<file path="src/rtl/cpu_types_pkg.sv">
// Shared CPU datapath types plus the writeback buffer entry format.
package cpu_types_pkg;

   localparam int unsigned WORD_W = 32;
   localparam int unsigned REG_W  = 5;

   typedef logic [WORD_W-1:0] word_t;
   typedef logic [REG_W-1:0]  regbits_t;

   // One pending register file write.
   typedef struct packed {
      regbits_t sel;
      word_t    dat;
   } wb_entry_t;

   localparam int unsigned WB_DEPTH_DEFAULT = 4;
   localparam int unsigned WB_ENTRY_W       = $bits(wb_entry_t);

endpackage

</file>
<file path="src/rtl/regfile_wb_buffer_if.sv">
// Writeback request, register file write port and forwarding lookup bundle.
interface regfile_wb_buffer_if
   import cpu_types_pkg::*;
#(
   parameter int unsigned DEPTH = WB_DEPTH_DEFAULT
);

   logic                  wb_valid;
   logic                  wb_ready;
   regbits_t              wb_sel;
   word_t                 wb_dat;
   logic                  rf_hold;
   logic                  rf_wen;
   regbits_t              rf_wsel;
   word_t                 rf_wdat;
   regbits_t              fwd_sel1;
   regbits_t              fwd_sel2;
   logic                  fwd_hit1;
   logic                  fwd_hit2;
   word_t                 fwd_dat1;
   word_t                 fwd_dat2;
   logic [$clog2(DEPTH):0] count;

   // Pipeline / register file side.
   modport master (
      output wb_valid, wb_sel, wb_dat, rf_hold, fwd_sel1, fwd_sel2,
      input  wb_ready, rf_wen, rf_wsel, rf_wdat,
      input  fwd_hit1, fwd_hit2, fwd_dat1, fwd_dat2, count
   );

   // Buffer side.
   modport slave (
      input  wb_valid, wb_sel, wb_dat, rf_hold, fwd_sel1, fwd_sel2,
      output wb_ready, rf_wen, rf_wsel, rf_wdat,
      output fwd_hit1, fwd_hit2, fwd_dat1, fwd_dat2, count
   );

endinterface

</file>
<file path="src/rtl/wb_fifo.sv">
// Circular FIFO of pending writes; exposes all slots in age order (0 = oldest).
module wb_fifo
   import cpu_types_pkg::*;
#(
   parameter int unsigned DEPTH = WB_DEPTH_DEFAULT
) (
   input  logic                          clk,
   input  logic                          rst,
   input  logic                          push,
   input  logic                          pop,
   input  wb_entry_t                     din,
   output wb_entry_t                     head,
   output logic                          full,
   output logic                          empty,
   output logic [$clog2(DEPTH):0]        count,
   output logic [DEPTH*WB_ENTRY_W-1:0]   entries
);

   localparam int unsigned PTR_W = $clog2(DEPTH);
   localparam int unsigned CNT_W = PTR_W + 1;

   wb_entry_t          mem [DEPTH];
   logic [PTR_W-1:0]   wr_ptr;
   logic [PTR_W-1:0]   rd_ptr;
   logic [CNT_W-1:0]   cnt;

   // Storage, pointers and occupancy; pointers wrap naturally at DEPTH.
   always_ff @(posedge clk) begin
      if (rst) begin
         wr_ptr <= '0;
         rd_ptr <= '0;
         cnt    <= '0;
      end else begin
         if (push) begin
            mem[wr_ptr] <= din;
            wr_ptr      <= wr_ptr + 1'b1;
         end
         if (pop) begin
            rd_ptr <= rd_ptr + 1'b1;
         end
         if (push && !pop) begin
            cnt <= cnt + 1'b1;
         end else if (pop && !push) begin
            cnt <= cnt - 1'b1;
         end
      end
   end

   // Age-ordered flat view of the storage for the forwarding match.
   always_comb begin
      entries = '0;
      for (int i = 0; i < int'(DEPTH); i++) begin
         entries[i*WB_ENTRY_W +: WB_ENTRY_W] = mem[rd_ptr + PTR_W'(i)];
      end
   end

   assign head  = mem[rd_ptr];
   assign full  = (cnt == CNT_W'(DEPTH));
   assign empty = (cnt == '0);
   assign count = cnt;

endmodule

</file>
<file path="src/rtl/regfile_wb_buffer.sv">
// Writeback buffer in front of the register file write port, with
// newest-pending-write forwarding (enabled by REGFILE_WB_FWD_EN).
module regfile_wb_buffer
   import cpu_types_pkg::*;
#(
   parameter int unsigned DEPTH = WB_DEPTH_DEFAULT
) (
   input  logic                 CLK,
   input  logic                 RST,
   regfile_wb_buffer_if.slave   bus
);

   localparam int unsigned CNT_W = $clog2(DEPTH) + 1;

   logic                        push;
   logic                        pop;
   logic                        full;
   logic                        empty;
   wb_entry_t                   head;
   logic [CNT_W-1:0]            cnt;
   logic [DEPTH*WB_ENTRY_W-1:0] entries;

   // Register 0 writes complete the handshake but are never stored.
   assign push = bus.wb_valid && !full && (bus.wb_sel != '0);
   assign pop  = !empty && !bus.rf_hold && !RST;

   wb_fifo #(.DEPTH(DEPTH)) u_fifo (
      .clk     (CLK),
      .rst     (RST),
      .push    (push),
      .pop     (pop),
      .din     ('{sel: bus.wb_sel, dat: bus.wb_dat}),
      .head    (head),
      .full    (full),
      .empty   (empty),
      .count   (cnt),
      .entries (entries)
   );

   assign bus.wb_ready = !full;
   assign bus.count    = cnt;

   // Drive the head entry onto the write port in the cycle it is popped.
   always_comb begin
      bus.rf_wen  = 1'b0;
      bus.rf_wsel = '0;
      bus.rf_wdat = '0;
      if (pop) begin
         bus.rf_wen  = 1'b1;
         bus.rf_wsel = head.sel;
         bus.rf_wdat = head.dat;
      end
   end

`ifdef REGFILE_WB_FWD_EN
   // Scan oldest to youngest so the youngest occupied match overrides.
   always_comb begin
      wb_entry_t e;
      e            = '0;
      bus.fwd_hit1 = 1'b0;
      bus.fwd_hit2 = 1'b0;
      bus.fwd_dat1 = '0;
      bus.fwd_dat2 = '0;
      for (int i = 0; i < int'(DEPTH); i++) begin
         e = entries[i*WB_ENTRY_W +: WB_ENTRY_W];
         if (CNT_W'(i) < cnt) begin
            if ((bus.fwd_sel1 != '0) && (e.sel == bus.fwd_sel1)) begin
               bus.fwd_hit1 = 1'b1;
               bus.fwd_dat1 = e.dat;
            end
            if ((bus.fwd_sel2 != '0) && (e.sel == bus.fwd_sel2)) begin
               bus.fwd_hit2 = 1'b1;
               bus.fwd_dat2 = e.dat;
            end
         end
      end
   end
`else
   logic unused_fwd;
   assign unused_fwd   = ^{entries, bus.fwd_sel1, bus.fwd_sel2};
   assign bus.fwd_hit1 = 1'b0;
   assign bus.fwd_hit2 = 1'b0;
   assign bus.fwd_dat1 = '0;
   assign bus.fwd_dat2 = '0;
`endif

endmodule

</file>
<file path="src/flat_wrapper.sv">
// flat-port wrapper written by rule: the top's interface ports become plain ports
module regfile_wb_buffer_flat import cpu_types_pkg::*;
#(
   parameter int unsigned DEPTH = WB_DEPTH_DEFAULT
)
  (CLK, RST, bus_wb_valid, bus_wb_sel, bus_wb_dat, bus_rf_hold, bus_fwd_sel1, bus_fwd_sel2, bus_wb_ready, bus_rf_wen, bus_rf_wsel, bus_rf_wdat, bus_fwd_hit1, bus_fwd_hit2, bus_fwd_dat1, bus_fwd_dat2, bus_count);
  regfile_wb_buffer_if #(.DEPTH(DEPTH)) bus_i ();
  input  logic CLK;
  input  logic RST;
  input wire logic [$bits(bus_i.wb_valid)-1:0] bus_wb_valid;
  input wire logic [$bits(bus_i.wb_sel)-1:0] bus_wb_sel;
  input wire logic [$bits(bus_i.wb_dat)-1:0] bus_wb_dat;
  input wire logic [$bits(bus_i.rf_hold)-1:0] bus_rf_hold;
  input wire logic [$bits(bus_i.fwd_sel1)-1:0] bus_fwd_sel1;
  input wire logic [$bits(bus_i.fwd_sel2)-1:0] bus_fwd_sel2;
  output wire logic [$bits(bus_i.wb_ready)-1:0] bus_wb_ready;
  output wire logic [$bits(bus_i.rf_wen)-1:0] bus_rf_wen;
  output wire logic [$bits(bus_i.rf_wsel)-1:0] bus_rf_wsel;
  output wire logic [$bits(bus_i.rf_wdat)-1:0] bus_rf_wdat;
  output wire logic [$bits(bus_i.fwd_hit1)-1:0] bus_fwd_hit1;
  output wire logic [$bits(bus_i.fwd_hit2)-1:0] bus_fwd_hit2;
  output wire logic [$bits(bus_i.fwd_dat1)-1:0] bus_fwd_dat1;
  output wire logic [$bits(bus_i.fwd_dat2)-1:0] bus_fwd_dat2;
  output wire logic [$bits(bus_i.count)-1:0] bus_count;
  assign bus_i.wb_valid = bus_wb_valid;
  assign bus_i.wb_sel = bus_wb_sel;
  assign bus_i.wb_dat = bus_wb_dat;
  assign bus_i.rf_hold = bus_rf_hold;
  assign bus_i.fwd_sel1 = bus_fwd_sel1;
  assign bus_i.fwd_sel2 = bus_fwd_sel2;
  assign bus_wb_ready = bus_i.wb_ready;
  assign bus_rf_wen = bus_i.rf_wen;
  assign bus_rf_wsel = bus_i.rf_wsel;
  assign bus_rf_wdat = bus_i.rf_wdat;
  assign bus_fwd_hit1 = bus_i.fwd_hit1;
  assign bus_fwd_hit2 = bus_i.fwd_hit2;
  assign bus_fwd_dat1 = bus_i.fwd_dat1;
  assign bus_fwd_dat2 = bus_i.fwd_dat2;
  assign bus_count = bus_i.count;
  regfile_wb_buffer #(.DEPTH(DEPTH)) u_core (.CLK(CLK), .RST(RST), .bus(bus_i));
endmodule
</file>
<file path="config.mk">
export PLATFORM = asap7
export DESIGN_NAME = regfile_wb_buffer_flat
export DESIGN_NICKNAME = d
export VERILOG_FILES = /design/src/rtl/cpu_types_pkg.sv /design/src/rtl/regfile_wb_buffer_if.sv /design/src/rtl/wb_fifo.sv /design/src/rtl/regfile_wb_buffer.sv /design/src/flat_wrapper.sv
export SDC_FILE = /design/constraint.sdc
export NUM_CORES = 1
export LEC_CHECK = 0
export ABC_AREA = 1
export BUFFER_PORTS_ARGS = -buffer_cell BUFx2_ASAP7_75t_R
export CAP_MARGIN = 20
export CORE_MARGIN = 3
export CORE_UTILIZATION = 49
export CORNER = TC
export DETAILED_ROUTE_END_ITERATION = 8
export GPL_ROUTABILITY_DRIVEN = 0
export PLACE_DENSITY = 0.73
export SLEW_MARGIN = 20
export SYNTH_ARGS = -nofsm -noshare
export SYNTH_HDL_FRONTEND = slang
export SYNTH_HIERARCHICAL = 1
export SYNTH_MINIMUM_KEEP_SIZE = 0
export SYNTH_SLANG_ARGS = --single-unit
</file>
<file path="constraint.sdc">
# times in ps, capacitances in fF
create_clock -name CLK -period 315 [get_ports CLK]
set_input_delay 47.25 -clock CLK [delete_from_list [all_inputs] [get_ports CLK]]
set_output_delay 47.25 -clock CLK [all_outputs]
set_load 10 [all_outputs]
</file>
==> metrics.yaml, run 1 <==
run_status: "finished, violations left"
violations: "negative setup slack"
finalNonFillerCells: 1115
critPathArrivalTime_ps: 332
m4_wirelength_um: 307
final.min_clock_period_ps: 379
dp_cells: 1029
initial_utilization_pct: 50.4
top_layer_used: "M5"
whs_ps: 7.25
final_hold_viol_count: 0
hold_path.class: "input pin to flop"
timing.rr.start: "u_core/u_fifo/count[0]"
drive_above_1_share_pct: 26.7
io_buffer_count: 82
area_growth_pct: 14.8
worst_pin_slew_ps: 73.8
utilization_pct: 57.8
post-dp-hpwl_um: 1810
clock.fmax_mhz: 2640
totalPowerFinal_mw: 2.27
grt_pass1_vias: 7143
syn_area_um2: 118
coreArea_um2: 234
rsz0062_at_grt: "true"
clock_skew_ps: 4.74
criticalPathCategory: "flop to output pin"
die_y_um: 21.5
synth_cells: 913
cpMaxStageDelayCell: "DFFHQNx2"
drtAntennaViolNets: 0
startpoint_type: "flop"
fp.dieArea_um2: 462
ios: 159
insertion_delay_ps: 84
via_per_inst: 6.89
rrSetupSlack_ps: 6
crit_fanout: 10
grt_use_total_pct: 6.61
cts_buffers: 17
pwr_density_cell_nw_per_um2: 16900
endpoint_kind: "output pin"
finalSetupTns_ps: -2283
setup_violations: 38
die_w_um: 21.5
drv_slew: 0
grt_max_degree: 41
dr.pass1.iters: 4
critPathCapture: "bus_rf_wdat[18]"
ys_warn_count: 34
final_nets: 1041
drt-wirelength-per-cell_um: 2.36
routed-wl-m3_um: 1240
routed_wl_um: 2630
crit_chain: "BUFx6f, BUFx12f, AO21x1, AO21x1, NAND2x1, AND4x2, BUFx6f"
grt_pass1_wl_um: 3870
vias: 7680
num_antenna_cells: 0
critPathMaxStageDelay_ps: 73
p_leak_nw: 136
drtIter0Drc: 108
path_clk_slew_ps: 16
min_period_over_period_pct: 120
root_buffer: "BUFx4"
critical_path_required_ps: 268
routedLengthm2_um: 946
reg2reg_depth: 12
htree_levels: 4
r2r-end: "u_core/u_fifo/mem[2][11]"
cts_tree: "done"
cts_sinks: 157
drc_errors: 0
maxCapViolations: 0
clockBufferDepth: 2
overflow: 0
peakVddDrop_mv: 4.70
slew-limit-headroom_pct: 76.9
std_cell_rows: 56
postSynthAreaPerCell_um2: 0.129
setup_ws_ps: -64.0
[worst max-delay path, delay by kind of cell, from the launching register on]
kind,cells,cell delay [ps]
simple gates,2,52
flops,1,73
buf+inv,3,75
compound gates,2,44
[repair_timing]
item                                   CTS  global route
endpoints found under the hold margin  146             0
pin swaps                               15            20
hold buffers                            37             0
setup endpoints to repair               38            70
cloned                                   6             2
resized for setup                      138            30
setup buffers                            6             4
[cells in the final DEF (no fill, tap or decap), types with 4 or more instances in the layout]
cell type	n
AND4x2	37
BUFx12f	10
NAND2x2	5
AND3x4	5
BUFx10	22
NOR2x1	4
BUFx6f	53
BUFx3	17
AND3x1	4
AO21x1	150
BUFx2	84
OAI21x1	150
INVx3	8
NAND2x1	191
BUFx24	4
DFFHQNx1	156
TIELOx1	66
INVx1	6
[cell type report]
cell class | count | area, µm²
Tap cell | 112 | 3.27
Sequential cell | 157 | 45.8
Multi-Input combinational cell | 561 | 56.0
Tie cell | 66 | 2.89
Timing Repair Buffer | 172 | 20.0
Fill cell | 1209 | 98.6
Clock buffer | 27 | 5.63
Clock inverter | 5 | 0.394
Inverter | 15 | 0.919
[stage by stage]
step                area (µm²)  setup WS [ps]
finish                     135          -64.0
global route               135          -77.4
CTS                        133          -65.2
detailed placement         119           8.84
global placement           119           10.8
floorplan                  122          -15.0
[sequential cells by signal, summed over array words and instances, names as in the netlist, named ones only]
name,count
u_core/u_fifo/wr_ptr,2
u_core/u_fifo/rd_ptr,2
u_core/u_fifo/mem,148
u_core/u_fifo/count,3
[power by group]
part | internal [mW] | total, mW | leakage [nW] | switching, mW
registers | 0.944 | 1.09 | 35.9 | 0.146
clock network | 0.378 | 0.607 | 8.88 | 0.230
logic | 0.265 | 0.577 | 90.8 | 0.312
[metal layers]
layer | up-vias | GRT usage, %
M2 | 4156 | 13.4
M4 | 92 | 3.52
M5 | 0 | 2.33
M1 | 3035 | -
M6 | 0 | 0
M3 | 397 | 13.1
M7 | - | 0
[worst min-delay path by stage]
stage / startpoint / endpoint / slack (ps) / cells past startpoint
floorplan: u_core/u_fifo/mem[3][13] / u_core/u_fifo/mem[3][13] / 49 / 1
global placement: u_core/u_fifo/mem[3][31] / u_core/u_fifo/mem[3][31] / 51 / 1
detailed placement: u_core/u_fifo/mem[3][27] / u_core/u_fifo/mem[3][27] / 51 / 1
CTS: bus_wb_dat[7] / u_core/u_fifo/mem[0][7] / 5 / 4
global route: bus_wb_dat[15] / u_core/u_fifo/mem[3][15] / 4 / 4
finish: bus_wb_dat[15] / u_core/u_fifo/mem[3][15] / 7 / 4
Note: power is estimated with default switching activity, not from simulation.
==> run 2: changes to the inputs <==
Settings changed: CORE_UTILIZATION 49 to 40, PLACE_DENSITY 0.73 to unset.
==> run 2 against run 1 <==
Against the previous run:
- the flow still finishes with violations (negative setup slack)
- highest routed layer unchanged
- sequential power about the same
- non-clock buffer count increased by 3
- register-to-register slack got worse by 3 ps
- worst setup slack lost 5.6 ps
- critical path type unchanged
- critical endpoint is now bus_rf_wdat[8]
==> metrics.yaml, run 2 (synthesis results as in run 1) <==
reg2reg_depth: 13  # was 12
insertion_delay_ps: 86  # was 84 ps
criticalPathCategory: "flop to output pin"  # unchanged
timing.critical_path.mode_cell: "AO21x1"
drc_errors: 0  # unchanged
power_frac_clock_pct: 25.3  # was 26.7%
path_clk_slew_ps: 22  # was 16 ps
final.min_clock_period_ps: 385  # was 379 ps
ios: 159  # unchanged
final_hold_viol_count: 0  # unchanged
setup_violations: 37  # was 38
drtIter0Drc: 99  # was 108
die_y_um: 23.1  # was 21.5 µm
timing.rr.start: "u_core/u_fifo/count[0]"  # unchanged
drv_slew: 0  # unchanged
power_switching_mw: 0.754  # was 0.688 mW
slew-limit-headroom_pct: 77.3  # was 76.9%
pwr_density_cell_nw_per_um2: 16100  # was 16900 nW/µm²
crit_fanout: 15  # was 10
cp_num_buf_inv: 3  # unchanged
grt_pass1_wl_um: 3880  # was 3870 µm
worst_pin_slew_ps: 72.8  # was 73.8 ps
totalPowerFinal_mw: 2.24  # was 2.27 mW
via_per_inst: 6.74  # was 6.89
p_comb_share_pct: 26.1  # was 25.3%
grt-busiest-layer: "M2"  # unchanged
drtAntennaViolNets: 0  # unchanged
peakVddDrop_mv: 5.07  # was 4.70 mV
grt_util_m4_pct: 2.90  # was 3.52%
drt-wirelength-per-cell_um: 2.58  # was 2.36 µm
switching_share_pct: 33.6  # was 30.2%
area_growth_pct: 18.3  # was 14.8%
clockBufferDepth: 2  # unchanged
grt_pass1_vias: 6715  # was 7143
final_common_cell: "NAND2x1"  # unchanged
cpMaxStageDelayCell: "DFFHQNx2"  # unchanged
crit_family: "buffers and inverters"  # unchanged
pwr-share-seq_pct: 48.5  # was 48.0%
run_status: "finished, violations left"  # unchanged
endpoint_kind: "output pin"  # unchanged
critPathMaxStageDelay_ps: 74  # was 73 ps
grt_use_total_pct: 5.77  # was 6.61%
internal-power_mw: 1.49  # was 1.59 mW
crit_chain: "INVx4, BUFx6f, AO21x1, AO21x1, NAND2x1, AND4x2, BUFx4f"  # was BUFx6f, BUFx12f, AO21x1, AO21x1, NAND2x1, AND4x2, BUFx6f
io_buffer_count: 82  # unchanged
startpoint_type: "flop"  # unchanged
std_cell_rows: 62  # was 56
routed_wl_um: 2910  # was 2630 µm
overflow: 0  # unchanged
dr.pass1.iters: 4  # unchanged
critical_path_required_ps: 268  # about the same
use_m2_pct: 11.9  # was 13.4%
grtUsagem3_pct: 11.4  # was 13.1%
violations: "negative setup slack"  # unchanged
clock_skew_ps: 6.33  # was 4.74 ps
finalNonFillerCells: 1130  # was 1115
largest_reg_flops: 148  # unchanged
die_w_um: 23.1  # was 21.5 µm
root_buffer: "BUFx4"  # unchanged
coreArea_um2: 287  # was 234 µm²
cts_tree: "done"  # unchanged
setup_ws_ps: -69.6  # was -64.0 ps
p_leak_nw: 141  # was 136 nW
num_antenna_cells: 0  # unchanged
min_period_over_period_pct: 122  # was 120%
maxCapViolations: 0  # unchanged
fp.dieArea_um2: 536  # was 462 µm²
holdPathEnd: "u_core/u_fifo/mem[1][8]"  # was u_core/u_fifo/mem[3][15]
top_register: "u_core/u_fifo/mem"  # unchanged
final_cell_mix: "NAND2x1, DFFHQNx1, AO21x1, OAI21x1, BUFx2"  # unchanged
critPathArrivalTime_ps: 337  # was 332 ps
placed_area_um2: 120  # was 119 µm²
hold_start: "bus_wb_dat[8]"  # was bus_wb_dat[15]
post-dp-hpwl_um: 1830  # was 1810 µm
finish.instance_area_um2: 139  # was 135 µm²
hold_path.class: "input pin to flop"  # unchanged
drive_above_1_share_pct: 28.3  # was 26.7%
min_delay_path_depth: 4  # unchanged
grt_max_degree: 39  # was 41
clock.fmax_mhz: 2600  # was 2640 MHz
initial_utilization_pct: 41.0  # was 50.4%
vias: 7611  # was 7680
n_fill_cell: 1481  # was 1209
cts_buffers: 17  # unchanged
rsz0062_at_grt: "true"  # unchanged
final_nets: 1044  # was 1041
rrSetupSlack_ps: 3  # was 6 ps
htree_levels: 4  # unchanged
cts_sinks: 157  # unchanged
r2r-end: "u_core/u_fifo/mem[1][9]"  # was u_core/u_fifo/mem[2][11]
dp_cells: 1040  # was 1029
[run 2: cell count changes in the layout (fill, tap and decap cells not counted), sizes merged]
cell	before	now
BUF	199	193
INV	20	22
CKINVDC	0	7
[run 2: layout make-up]
cell class	instances	area (µm²)	share of cell area, %
clock buffer	18	3.57	2.57
clock inverter	14	3.27	2.35
inverter	15	0.904	0.650
multi-input combinational	561	56.8	40.8
sequential	157	45.8	32.9
tap	124	3.62	2.60
tie	66	2.89	2.08
timing repair buffer	175	22.2	16.0
[run 2: power by group through the flow]
| stage | combinational, mW | sequential [mW] | clock (mW) |
|---|---|---|---|
| after floorplan | 0.548 | 1.10 | 0 |
| after global placement | 0.531 | 1.11 | 0 |
| after detailed placement | 0.536 | 1.11 | 0 |
| after CTS | 0.568 | 1.09 | 0.573 |
| after global routing | 0.615 | 1.10 | 0.591 |
| final | 0.586 | 1.09 | 0.567 |
[run 2: metal layers]
| metal | vias to the layer above | routed length (µm) | part of all wire, % |
|---|---|---|---|
| M7 | - | 0 | 0 |
| M6 | 0 | 0 | 0 |
| M5 | 0 | 126 | 4.3 |
| M4 | 99 | 247 | 8.5 |
| M3 | 301 | 1390 | 48 |
| M2 | 4170 | 1150 | 40 |
| M1 | 3041 | - | - |
[run 2: tightest hold or removal path, delay by kind of cell]
kind                   cells  cell delay, ps
AND/OR/NAND/NOR            1              14
AO/OA/AOI/OAI              1               7
buffers and inverters      2              39
[run 2: what timing repair did]
item	CTS	global route
hold buffers	36	0
gates resized for setup	124	60
gates cloned	1	12
endpoints found under the hold margin	142	0
pin swaps	12	10
setup buffers	4	6
setup endpoints to repair	38	178
[run 2: how the worst max path moves through the flow]
| stage | end | slack (ps) | depth (start not counted) |
|---|---|---|---|
| 6_report | bus_rf_wdat[8] | -70 | 7 |
| 3_3_place_gp | bus_rf_wdat[1] | 5 | 7 |
| 2_1_floorplan | u_core/u_fifo/mem[0][0] | -15 | 12 |
| 5_1_grt | bus_rf_wdat[3] | -84 | 7 |
| 3_5_place_dp | bus_rf_wdat[1] | 3 | 7 |
| 4_1_cts | bus_rf_wdat[1] | -73 | 7 |
[run 2: stage by stage]
step / setup slack, ps / setup TNS, ps / hold WS (ps) / utilization (%)
global route: -84.5 / -3147 / 2.24 / 48.5
CTS: -73.4 / -2537 / 3.19 / 46.5
detailed placement: 3.35 / 0 / 51.0 / 41.8
finish: -69.6 / -2452 / 4.53 / 48.5
global placement: 4.78 / 0 / 50.5 / 41.8
floorplan: -15.0 / -1876 / 49.3 / -
